### config.mk
export PLATFORM = asap7
export DESIGN_NAME = tsc_control_unit
export DESIGN_NICKNAME = d
export VERILOG_FILES = /design/src/rtl/tsc_control_unit_pkg.sv /design/src/rtl/tsc_inst_class.sv /design/src/rtl/tsc_control_unit.sv
export SDC_FILE = /design/constraint.sdc
export NUM_CORES = 1
export LEC_CHECK = 0
export ABC_AREA = 0
export BUFFER_PORTS_ARGS = -buffer_cell BUFx2_ASAP7_75t_R
export CAP_MARGIN = 25
export CORE_ASPECT_RATIO = 0.75
export CORE_UTILIZATION = 55
export CORNER = BC
export DETAILED_ROUTE_END_ITERATION = 16
export PLACE_DENSITY = 0.85
export SLEW_MARGIN = 20
export SYNTH_ARGS = -nofsm -noshare
export SYNTH_HDL_FRONTEND = slang
export SYNTH_HIERARCHICAL = 1
export SYNTH_MINIMUM_KEEP_SIZE = 0
export SYNTH_SLANG_ARGS = --single-unit
### constraint.sdc
# times in ps, capacitances in fF
create_clock -name clk -period 605 [get_ports clk]
set_input_delay 60.5 -clock clk [delete_from_list [all_inputs] [get_ports clk]]
set_output_delay 60.5 -clock clk [all_outputs]
set_load 1 [all_outputs]
### src/rtl/tsc_control_unit_pkg.sv
// tsc_control_unit_pkg: opcode, func, ALU operation, state and select encodings for the TSC control unit
package tsc_control_unit_pkg;
  localparam logic [3:0] OP_BNE = 4'd0, OP_BEQ = 4'd1, OP_BGZ = 4'd2, OP_BLZ = 4'd3;
  localparam logic [3:0] OP_ADI = 4'd4, OP_ORI = 4'd5, OP_LHI = 4'd6, OP_LWD = 4'd7, OP_SWD = 4'd8;
  localparam logic [3:0] OP_JMP = 4'd9, OP_JAL = 4'd10, OP_RTYPE = 4'd15;
  localparam logic [5:0] FN_ADD = 6'd0, FN_SUB = 6'd1, FN_AND = 6'd2, FN_ORR = 6'd3;
  localparam logic [5:0] FN_NOT = 6'd4, FN_TCP = 6'd5, FN_SHL = 6'd6, FN_SHR = 6'd7;
  localparam logic [5:0] FN_JPR = 6'd25, FN_JRL = 6'd26, FN_WWD = 6'd28, FN_HLT = 6'd29;
  localparam logic [3:0] ALUOP_NONE = 4'd0, ALUOP_ADD = 4'd1, ALUOP_SUB = 4'd2, ALUOP_AND = 4'd3;
  localparam logic [3:0] ALUOP_ORR = 4'd4, ALUOP_NOT = 4'd5, ALUOP_TCP = 4'd6, ALUOP_SHL = 4'd7;
  localparam logic [3:0] ALUOP_SHR = 4'd8, ALUOP_ORI = 4'd9, ALUOP_LHI = 4'd10;
  localparam logic [3:0] ALUOP_BNE = 4'd11, ALUOP_BEQ = 4'd12, ALUOP_BGZ = 4'd13, ALUOP_BLZ = 4'd14;
  localparam logic [1:0] SRCB_REGB = 2'd0, SRCB_ONE = 2'd1, SRCB_SEXT = 2'd2, SRCB_ZEXT = 2'd3;
  localparam logic [1:0] PCSRC_ALU = 2'd0, PCSRC_ALUOUT = 2'd1, PCSRC_JUMP = 2'd2, PCSRC_REGA = 2'd3;
  localparam logic [1:0] WBSRC_ALUOUT = 2'd0, WBSRC_MDR = 2'd1, WBSRC_PC = 2'd2;
  localparam logic [1:0] REGDST_RT = 2'd0, REGDST_RD = 2'd1, REGDST_R2 = 2'd2;
  typedef enum logic [2:0] {S_IF, S_ID, S_EX, S_MEM, S_WB, S_HALT} state_e;
  typedef enum logic [3:0] {
    C_RALU, C_IALU, C_LOAD, C_STORE, C_BRANCH, C_JUMP, C_JREG, C_WWD, C_HLT, C_ILLEGAL
  } class_e;
endpackage

### src/rtl/tsc_inst_class.sv
// tsc_inst_class: maps the latched opcode/func to an instruction class and its EX-stage ALU operation
module tsc_inst_class
  import tsc_control_unit_pkg::*;
(
  input  logic [3:0] i_opcode,
  input  logic [5:0] i_func_code,
  output class_e     o_cls,
  output logic [3:0] o_ex_aluop,
  output logic       o_link
);
  // branch ALU ops follow opcode order and R-type ALU ops follow func order, so both are offsets
  always_comb begin
    o_cls = C_ILLEGAL;
    o_ex_aluop = ALUOP_NONE;
    o_link = (i_opcode == OP_JAL) || (i_opcode == OP_RTYPE && i_func_code == FN_JRL);
    case (i_opcode)
      OP_BNE, OP_BEQ, OP_BGZ, OP_BLZ: begin
        o_cls = C_BRANCH;
        o_ex_aluop = ALUOP_BNE + i_opcode;
      end
      OP_ADI: begin
        o_cls = C_IALU;
        o_ex_aluop = ALUOP_ADD;
      end
      OP_ORI: begin
        o_cls = C_IALU;
        o_ex_aluop = ALUOP_ORI;
      end
      OP_LHI: begin
        o_cls = C_IALU;
        o_ex_aluop = ALUOP_LHI;
      end
      OP_LWD: begin
        o_cls = C_LOAD;
        o_ex_aluop = ALUOP_ADD;
      end
      OP_SWD: begin
        o_cls = C_STORE;
        o_ex_aluop = ALUOP_ADD;
      end
      OP_JMP, OP_JAL: o_cls = C_JUMP;
      OP_RTYPE: begin
        if (i_func_code[5:3] == 3'd0) begin
          o_cls = C_RALU;
          o_ex_aluop = ALUOP_ADD + {1'b0, i_func_code[2:0]};
        end else begin
          o_cls = (i_func_code == FN_JPR || i_func_code == FN_JRL) ? C_JREG :
                  (i_func_code == FN_WWD) ? C_WWD :
                  (i_func_code == FN_HLT) ? C_HLT : C_ILLEGAL;
        end
      end
      default: o_cls = C_ILLEGAL;
    endcase
  end
endmodule

### src/rtl/tsc_control_unit.sv
// tsc_control_unit: multi-cycle control FSM of the 16-bit TSC core
module tsc_control_unit
  import tsc_control_unit_pkg::*;
#(
  parameter state_e RESET_STATE = S_IF
) (
  input  logic       clk,
  input  logic       reset,
  input  logic [3:0] opcode,
  input  logic [5:0] func_code,
  input  logic       branch_cond,
  input  logic       mem_ready,
  output logic [3:0] ALUOp,
  output logic       alu_src_a,
  output logic [1:0] alu_src_b,
  output logic       pc_write,
  output logic [1:0] pc_src,
  output logic       i_or_d,
  output logic       mem_read,
  output logic       mem_write,
  output logic       ir_write,
  output logic       reg_write,
  output logic [1:0] reg_dst,
  output logic [1:0] wb_src,
  output logic       wwd,
  output logic       inst_done,
  output logic       halted
);
  state_e     r_state;
  state_e     w_next;
  class_e     w_cls;
  logic [3:0] w_ex_aluop;
  logic       w_link;
  tsc_inst_class u_class (
    .i_opcode    (opcode),
    .i_func_code (func_code),
    .o_cls       (w_cls),
    .o_ex_aluop  (w_ex_aluop),
    .o_link      (w_link)
  );
  // state register
  always_ff @(posedge clk) begin
    if (reset) r_state <= RESET_STATE;
    else r_state <= w_next;
  end
  // next state and datapath strobes; reset holds every strobe and select at zero
  always_comb begin
    w_next = r_state;
    ALUOp = ALUOP_NONE;
    alu_src_a = 1'b0;
    alu_src_b = SRCB_REGB;
    pc_write = 1'b0;
    pc_src = PCSRC_ALU;
    i_or_d = 1'b0;
    mem_read = 1'b0;
    mem_write = 1'b0;
    ir_write = 1'b0;
    reg_write = 1'b0;
    reg_dst = REGDST_RT;
    wb_src = WBSRC_ALUOUT;
    wwd = 1'b0;
    inst_done = 1'b0;
    halted = 1'b0;
    if (!reset) begin
      case (r_state)
        S_IF: begin
          mem_read = 1'b1;
          ir_write = mem_ready;
          pc_write = mem_ready;
          ALUOp = mem_ready ? ALUOP_ADD : ALUOP_NONE;
          alu_src_b = mem_ready ? SRCB_ONE : SRCB_REGB;
          w_next = mem_ready ? S_ID : S_IF;
        end
        S_ID: begin
          ALUOp = ALUOP_ADD;
          alu_src_b = SRCB_SEXT;
          pc_write = w_cls inside {C_JUMP, C_JREG};
          pc_src = (w_cls == C_JREG) ? PCSRC_REGA : (w_cls == C_JUMP) ? PCSRC_JUMP : PCSRC_ALU;
          reg_write = w_link;
          reg_dst = w_link ? REGDST_R2 : REGDST_RT;
          wb_src = w_link ? WBSRC_PC : WBSRC_ALUOUT;
          wwd = (w_cls == C_WWD);
          inst_done = w_cls inside {C_JUMP, C_JREG, C_WWD, C_ILLEGAL};
          w_next = (w_cls inside {C_JUMP, C_JREG, C_WWD, C_ILLEGAL}) ? S_IF :
                   (w_cls == C_HLT) ? S_HALT : S_EX;
        end
        S_EX: begin
          alu_src_a = 1'b1;
          ALUOp = w_ex_aluop;
          alu_src_b = (w_cls inside {C_RALU, C_BRANCH}) ? SRCB_REGB :
                      (w_cls == C_IALU && opcode != OP_ADI) ? SRCB_ZEXT : SRCB_SEXT;
          pc_src = (w_cls == C_BRANCH) ? PCSRC_ALUOUT : PCSRC_ALU;
          pc_write = (w_cls == C_BRANCH) && branch_cond;
          inst_done = (w_cls == C_BRANCH);
          w_next = (w_cls == C_BRANCH) ? S_IF : (w_cls inside {C_LOAD, C_STORE}) ? S_MEM : S_WB;
        end
        S_MEM: begin
          i_or_d = 1'b1;
          mem_read = (w_cls == C_LOAD);
          mem_write = (w_cls == C_STORE);
          inst_done = (w_cls == C_STORE) && mem_ready;
          w_next = !mem_ready ? S_MEM : (w_cls == C_STORE) ? S_IF : S_WB;
        end
        S_WB: begin
          reg_write = 1'b1;
          inst_done = 1'b1;
          reg_dst = (w_cls == C_RALU) ? REGDST_RD : REGDST_RT;
          wb_src = (w_cls == C_LOAD) ? WBSRC_MDR : WBSRC_ALUOUT;
          w_next = S_IF;
        end
        S_HALT: halted = 1'b1;
        default: w_next = S_IF;
      endcase
    end
  end
endmodule

; ---- After elaboration in Yosys (flattened, before gate mapping)
; Index checks and enable logic that the tools add are counted.
[totals]
register_bits = 3
in_bits = 14
output_inout_bits = 22
wordCells = 106
[classes]
add_sub_neg = 2
eq_ne = 30
mux = 55
reduce_logical = 18
[ops]
columns = op, n
row1 = 4-bit by 3-bit equality test with 1-bit output (second input constant), 8
row2 = 4-bit equality test (second input constant), 6
row3 = 6-bit by 5-bit equality test with 1-bit output (second input constant), 4
row4 = 1-bit two-way mux, 24
row5 = 4-bit case mux with 6 select lines, 1
row6 = 4-bit two-way mux, 5
row7 = 4-bit case mux with 5 select lines, 1
row8 = 3-bit two-way mux, 6
row9 = 4-bit by 2-bit equality test with 1-bit output (second input constant), 4
row10 = 2-bit two-way mux, 8
row11 = 3-bit case mux with 5 select lines, 1
row12 = 2-bit case mux with 2 select lines, 3
row13 = 4-bit case mux with 3 select lines, 1
row14 = 4-bit by 1-bit equality test with 1-bit output (second input constant), 2
row15 = 4-bit logical NOT, 2
row16 = 3-bit by 2-bit equality test with 1-bit output (second input constant), 2
row17 = 3-bit equality test (second input constant), 2
row18 = 3-bit logical NOT, 2
row19 = 2-bit case mux with 3 select lines, 1
row20 = 2-bit nonzero test, 3
row21 = 3-bit OR reduction, 2
row22 = 1-bit by 3-bit adder with 4-bit output (first input constant), 1
row23 = 4-bit adder (first input constant), 1
row24 = 1-bit logical AND, 4
row25 = other kinds (9), 11

; ---- Logic depth before layout (Yosys ltp)
; Gate-level depths: netlist (run 1).
[logic_depth]
word_depth = 12
depth_mapped = 10
depth_no_buf = 8

; ---- Hierarchy
; The synthesis (run 1) kept the hierarchy.
[modules_own_cells]
columns = mod, n_inst, cells_each, area_each_um2, seq_area_each_um2
row1 = tsc_control_unit, 1, 88, 9.098, 0.875
row2 = tsc_inst_class, 1, 55, 5.438, 0.000

; ---- Worst setup path before layout (run 1)
; No wires, ideal clock.
[synth_path]
path_kind = in2out
startpoint = input func_code[0]
endpoint = output inst_done
arrival_ps = 239.7
required_time_ps = 544.5
path_slack_ps = 304.8
cell_stages = 10
path_buffers = 2
cell_sequence = BUFx2 OAI21x1 AND4x1 OA21x2 AO21x1 BUFx4f NOR2x2 AND3x1 AO32x1 AO222x2
[synth_via]
elab_cells_between_ends = 20
classes_between = 10 x eq/ne / 7 x mux / 3 x reduce/logical
[synth_rtl]
columns = element, line_no
row1 = from (decl), tsc_control_unit.sv:10  ; input logic [5:0] func_code,
row2 = 6-bit by 5-bit equality test with 1-bit output (on tied branches), "tsc_inst_class.sv:48, tsc_inst_class.sv:47"
row3 = 4-bit two-way mux / 1-bit logical OR (equally long branches), "tsc_inst_class.sv:48, tsc_inst_class.sv:47"
row4 = 4-bit two-way mux *, tsc_inst_class.sv:47  ; o_cls = (i_func_code == FN_JPR || i_func_code == FN_JRL) ? C_JREG :
row5 = 4-bit two-way mux *, tsc_inst_class.sv:43  ; if (i_func_code[5:3] == 3'd0) begin
row6 = 4-bit case mux with 6 select lines *, tsc_inst_class.sv:16  ; case (i_opcode)
row7 = net w_cls[2], tsc_control_unit.sv:31  ; class_e w_cls;
row8 = "4-bit by 3-bit equality test with 1-bit output, or another cell as far along", tsc_control_unit.sv:83  ; inst_done = w_cls inside {C_JUMP, C_JREG, C_WWD, C_ILLEGAL};
row9 = 4-bit nonzero test / 1-bit logical AND (equally long branches), "tsc_control_unit.sv:83, tsc_control_unit.sv:101"
row10 = 1-bit case mux with 4 select lines *, tsc_control_unit.sv:65  ; case (r_state)
row11 = 1-bit two-way mux *, tsc_control_unit.sv:64  ; if (!reset) begin
row12 = to (decl), tsc_control_unit.sv:26  ; output logic inst_done,
; The timed path passes the listed nets; every way through them passes the cells marked *.

; ---- Worst setup path in the final report (run 1)
; Same ends and word-level chain as after synthesis.

==> flow_summary.ini, run 1 <==
[global_routing]
grt_pass1_vias = 1273
grt_overflow = 0
grt_usage_pct = 7.58
grt_pass1_wl_um = 522
grt_start_max_net_pins = 15

[power]
p_sw_share_pct = 39.8
internal_power_w = 0.0000313
p_clk_share_pct = 24.2
leakagePower_nw = 11.4
power_frac_comb_pct = 57.3
netSwitchingPower_w = 0.0000207
sequentialPowerShare_pct = 18.5
power_density_nw_per_um2 = 3100
ir_drop_mv = 1.11
p_total_w = 0.0000520

[die]
io_pins = 36
dieArea_sq_um = 51.2
fp.coreArea_sq_um = 25.4
dieWidth_um = 7.94
row_count = 16
die_h_um = 6.45
start_util_pct = 57.2

[status]
outcome = completed

[place]
gp_congestion = 0.510
dpl.hpwl_um = 256
dp_cells = 196
portBuffers = 35
dp_worst_setup_slack_ps = 275
placed_area_sq_um = 16.5

[layout]
fin_nets = 183
largest-register = r_state
syn2layout_area_growth_pct = 15.4
final_cells = 200
fillers = 136
diodes = 0
largest_register_ffs = 3
final_area_sq_um = 16.8
reg.largest.list = r_state x3
drive_gt1_share_pct = 47.0

[yosys]
synth-main-ff-cell = DFFHQNx1
async_flop_share_pct = 0
ys_ff_latch = 3
yosysTopAreaCell = AND2x2
yosysSeqAreaShare_pct = 6.02
synthesis.nets = 157
synth_cell_types = 36
synth_cells = 143
synth_top_area_share_pct = 6.62
synth.avg_cell_area_sq_um = 0.102
yosysWarnings = 33
synthTopCellsByCount = INVx1 (18), AND2x2 (11), AO21x1 (11), AND3x1 (10), AO32x1 (8)
yosysMostFrequentCell = INVx1
synthesis.area_sq_um = 14.5
synth_area_leaders = AND2x2 (6.6%), AO21x1 (6.6%), AO32x1 (6.4%)

[clocking]
cts_setup_buffers = 0
clock_path_buffers = 2
clk_latency_ps = 25
clkTransAtPathRegs_ps = 7
cts-root-buf = BUFx2
cts_tree = built
cts_hold_buf = 0
cts_buffers = 3
cts_resized = 0
clock_sinks = 3
cts_htree_levels = 1

[critical_path]
endpoint_kind = output pin
start_kind = input port
critPathRequiredTime_ps = 545
crit_arrival_ps = 271
critical_path_class = input port to output pin
cp_max_fo = 13

[timing]
finalWorstSetupSlack_ps = 273
final.period_utilization_pct = 54.8
drv_slew = 0
setup_viol_count_final = 0
hold_viol = 0
relSlewSlack_pct = 78.3
rsz0062_at_grt = false
clock.fmax_ghz = 3.02
period_needed_ps = 332
finalClockSkew_ps = 0.738
tns_ps = 0
worst_pin_slew_ps = 69.4

[drt]
viasPerCell = 7.14
vias = 1427
first_iter_violations = 47
wl_per_cell_um = 1.58
drtPass1Iterations = 2
wirelength_um = 315
ant_nets = 0
drc = 0

[flow_run]
maxCapViolCount = 0

[min_path]
hp-class = input port to register
==> through the flow <==
step	hold slack, ps	utilization (%)
2_1_floorplan	74.0	-
3_3_place_gp	77.3	64.9
3_5_place_dp	78.6	64.9
4_1_cts	65.1	66.0
5_1_grt	67.0	66.0
6_report	65.8	66.0
==> cell families after synthesis <==
kind of cell,count (synthesis),share of synthesized area (%)
flops,3,6.02
xor+xnor,4,4.41
simple gates,66,45.6
buf+inv,34,16.9
compound gates,36,27.1
==> final timing paths <==
path / slack [ps] / cells past startpoint / from / end
setup reg to reg: 449 / 4 / r_state[0] / r_state[0]
hold / removal: 66 / 3 / reset / r_state[2]
hold reg to reg: 79 / 2 / r_state[0] / r_state[1]
setup / recovery: 273 / 9 / func_code[0] / inst_done
==> power groups by stage <==
stage,Clock [W],Combinational (W),Sequential [W]
4_1_cts,0.0000126,0.0000297,0.00000960
3_5_place_dp,0,0.0000296,0.00000975
2_1_floorplan,0,0.0000269,0.00000907
6_report,0.0000126,0.0000298,0.00000962
3_3_place_gp,0,0.0000293,0.00000972
5_1_grt,0.0000131,0.0000310,0.00000966
==> layer usage <==
metal	wire length (um)	track usage, %
M3	141	13.5
M5	15	2.65
M2	111	18.7
M6	0	0
M7	0	0
M4	46	2.37
==> cell type report <==
cell class,count,area (sq um),share of cell area [%]
clock buffer,4,0.292,1.74
tap,32,0.933,5.56
inverter,20,0.919,5.47
timing repair buffer,35,2.55,15.2
multi-input combinational,106,11.2,66.8
sequential,3,0.875,5.21
==> worst max-delay path, stage by stage <==
cell,delay [ps]
BUFx2,19
OAI21x1,12
AND4x1,23
OA21x2,20
AO21x1,38
NOR2x1,26
AO32x1,26
AO222x2,30
BUFx2,14
==> cells in the final DEF, fill, tap and decap left out, types with 2 or more instances in the layout <==
cell,Yosys,final
AND4x1,6,6
OR4x1,7,7
OA21x2,6,6
OR2x2,3,3
AND2x2,11,11
INVx1,18,18
AND4x2,2,2
XOR2x2,3,3
OAI21x1,2,2
OA211x2,3,3
OAI22x1,2,2
AND2x4,3,3
AO21x1,11,11
AO32x1,8,8
NOR2x1,6,6
NAND2x1,6,6
OR3x1,5,5
AND3x4,2,2
AND3x1,10,10
BUFx2,3,39
DFFHQNx1,3,3
(Power assumes the default switching activity.)
==> inputs of run 2 (changes only) <==
- CORE_UTILIZATION: 55 -> 47
- PLACE_DENSITY: 0.85 -> 0.78
- clock period: 605 -> 300 ps (I/O delays scaled with it)
==> flow_summary.ini, run 2 (same netlist as run 1, synthesis figures left out) <==
[global_routing]
grt_pass1_vias = 1272
grt_start_max_net_pins = 15
grt_overflow = 0
grt_usage_pct = 7.58
grt_pass1_wl_um = 563

[clocking]
cts_setup_buffers = 0
clock_sinks = 3
cts-root-buf = BUFx2
clkTransAtPathRegs_ps = 8
cts_htree_levels = 1
clk_latency_ps = 25
cts_tree = built
cts_buffers = 3
cts_hold_buf = 0
clock_path_buffers = 2
cts_resized = 0

[layout]
largest_register_ffs = 3
drive_gt1_share_pct = 47.0
reg.largest.list = r_state x3
syn2layout_area_growth_pct = 15.8
fin_nets = 183
diodes = 0
mostFrequentLayoutCells = BUFx2 (39), INVx1 (18), AND2x2 (11), AO21x1 (11), AND3x1 (10)
final_util_pct = 57.6
layout_commonest_cell = BUFx2
largest-register = r_state

[die]
row_count = 17
fp.coreArea_sq_um = 29.2
die_h_um = 6.82
start_util_pct = 49.7
dieWidth_um = 8.42
dieArea_sq_um = 57.4
io_pins = 36

[power]
p_total_w = 0.000106
power_density_nw_per_um2 = 6280
ir_drop_mv = 1.43
leakagePower_nw = 11.4

[timing]
finalWorstSetupSlack_ps = 27.0
drv_slew = 0
whs_ps = 34.9
rsz0062_at_grt = false
worst_pin_slew_ps = 72.5
period_needed_ps = 273
final.period_utilization_pct = 91.0
finalClockSkew_ps = 0.994
hold_viol = 0
tns_ps = 0
clock.fmax_ghz = 3.66
setup_viol_count_final = 0
relSlewSlack_pct = 77.3

[drt]
wl_m2_um = 127
drtPass1Iterations = 2
wl_per_cell_um = 1.70
viasPerCell = 7.18
wl_m4_um = 46
vias = 1450
wl_m3_um = 146
first_iter_violations = 58
wirelength_um = 343
drc = 0
ant_nets = 0

[min_path]
hp-class = input port to register

[place]
gp_congestion = 0.469
dp_worst_setup_slack_ps = 28.6
portBuffers = 35
dpl.hpwl_um = 274

[critical_path]
crit_arrival_ps = 243
cp_max_fo = 13
start_kind = input port
critical_path_class = input port to output pin
critPathRequiredTime_ps = 270
endpoint_kind = output pin

[flow_run]
maxCapViolCount = 0

[status]
outcome = completed
run 2: cell counts in the layout (fill, tap and decap cells not counted):
No cell type changed its count.
run 2: per-layer routing:
metal	track usage, %	part of all wire [%]
M7	0	0
M6	0	0
M5	3.68	6.4
M4	1.78	13
M3	13.8	43
M2	18.0	37
run 2: path summary, 6_finish.rpt:
check	start	to	slack, ps	depth (start not counted)
worst max-delay path	func_code[0]	inst_done	27	10
worst min-delay path	reset	r_state[2]	35	3
worst max register to register	r_state[0]	r_state[0]	145	4
worst min register to register	r_state[0]	r_state[1]	80	2
run 2: power breakdown:
group	leakage, nW	switching [W]	internal (W)
clock	0.174	0.00000851	0.0000174
sequential	0.490	0.00000273	0.0000167
combinational	10.7	0.0000313	0.0000290
run 2: area by class of cell:
type / instances / area (sq um)
Timing Repair Buffer: 35 / 2.55
Tap cell: 34 / 0.991
Multi-Input combinational cell: 106 / 11.2
Sequential cell: 3 / 0.875
Clock buffer: 4 / 0.292
Inverter: 20 / 0.919
Fill cell: 168 / 12.4
run 2: stage by stage:
stage / cell area [sq um] / std cells
finish: 16.8 / 202
global route: 16.8 / 202
CTS: 16.8 / 202
detailed placement: 16.5 / 198
global placement: 16.5 / 198
floorplan: 14.5 / 143
run 2: critical path: stages:
cell     delay [ps]
BUFx2            19
OAI21x1          12
AND4x1           23
OA21x2           20
AO21x1           39
NOR2x1           27
OR3x1            28
NAND2x1          10
AO222x2          20
BUFx2            13
==> inputs of run 3 (changes only) <==
- PLACE_DENSITY: 0.78 -> 0.81
==> flow_summary.ini, run 3 (same netlist as run 1, synthesis figures left out) <==
[status]
outcome = completed

[clocking]
clock_sinks = 3
cts_tree = built
cts-root-buf = BUFx2
cts_hold_buf = 0
cts_resized = 0
clkTransAtPathRegs_ps = 8
cts_setup_buffers = 0
cts_buffers = 3
clk_latency_ps = 26
clock_path_buffers = 2
cts_htree_levels = 1

[layout]
reg.largest.list = r_state x3
fillers = 179
largest_register_ffs = 3
layout_commonest_cell = BUFx2
multi_input_area_sq_um = 11.2
diodes = 0
syn2layout_area_growth_pct = 15.8
drive_gt1_share_pct = 47.0
fin_nets = 183
final_cells = 202
mostFrequentLayoutCells = BUFx2 (39), INVx1 (18), AND2x2 (11), AO21x1 (11), AND3x1 (10)
sequential_cell_area_sq_um = 0.875
largest-register = r_state

[drt]
wirelength_um = 334
drtPass1Iterations = 2
ant_nets = 0
wl_m2_um = 119
viasPerCell = 7.10
wl_m3_um = 146
wl_per_cell_um = 1.65
wl_m4_um = 50
drc = 0
vias = 1434
first_iter_violations = 55

[place]
portBuffers = 35
dp_worst_setup_slack_ps = 29.3
dp_cells = 198
dpl.hpwl_um = 268
gp_congestion = 0.479

[flow_run]
maxCapViolCount = 0

[power]
ir_drop_mv = 1.82
p_total_w = 0.000106
leakagePower_nw = 11.4
power_density_nw_per_um2 = 6300

[global_routing]
grt_overflow = 0
grt_pass1_wl_um = 557
grt_pass1_vias = 1318
grt_start_max_net_pins = 15
grt_usage_pct = 7.43

[timing]
period_needed_ps = 271
rsz0062_at_grt = false
tns_ps = 0
finalClockSkew_ps = 0.878
worst_pin_slew_ps = 71.4
setup_viol_count_final = 0
finalWorstSetupSlack_ps = 28.8
drv_slew = 0
relSlewSlack_pct = 77.7
whs_ps = 35.3
final.period_utilization_pct = 90.4
hold_viol = 0
clock.fmax_ghz = 3.69

[critical_path]
critPathRequiredTime_ps = 270
start_kind = input port
critical_path_class = input port to output pin
endpoint_kind = output pin
rrSetupSlack_ps = 143
cp_max_fo = 13
crit_arrival_ps = 241

[die]
dieWidth_um = 8.42
die_h_um = 6.82
start_util_pct = 49.7
fp.coreArea_sq_um = 29.2
row_count = 17
io_pins = 36
dieArea_sq_um = 57.4

[min_path]
hp-class = input port to register
[run 3: area by class of cell]
cell class / count / area share, %
multi-input cells: 106 / 66.6
well taps: 34 / 5.89
repair buffers: 35 / 15.2
inverters: 20 / 5.45
flip-flops and latches: 3 / 5.19
clock buffers: 4 / 1.73
[run 3: final timing paths]
kind	startpoint	cells past startpoint	to
max reg2reg	r_state[0]	4	r_state[0]
max	func_code[0]	9	inst_done
min reg2reg	r_state[0]	2	r_state[1]
min	reset	3	r_state[2]
[run 3: per-stage QoR]
| step | instance area (sq um) | util [%] |
|---|---|---|
| floorplan | 14.5 | - |
| global placement | 16.5 | 56.6 |
| detailed placement | 16.5 | 56.6 |
| CTS | 16.8 | 57.6 |
| global route | 16.8 | 57.6 |
| finish | 16.8 | 57.6 |
[run 3: worst max-delay path: stages]
cell     delay (ps)
BUFx2            19
OAI21x1          12
AND4x1           23
OA21x2           20
AO21x1           40
NOR2x1           26
AO32x1           26
AO222x2          30
BUFx2            14
[run 3: power breakdown]
part	switching (W)	total, W	leakage (nW)	internal, W
logic	0.0000311	0.0000602	10.7	0.0000290
registers	0.00000270	0.0000194	0.490	0.0000167
clock network	0.00000911	0.0000265	0.174	0.0000174
[run 3: per-layer routing]
layer  global-route usage [%]  part of all wire, %  up-vias
M1                          -                    -      562
M2                       17.6                   36      725
M3                       13.9                   44      128
M4                       2.37                   15       19
M5                       2.45                  4.8        0
M6                          0                    0        0
M7                          0                    0        -
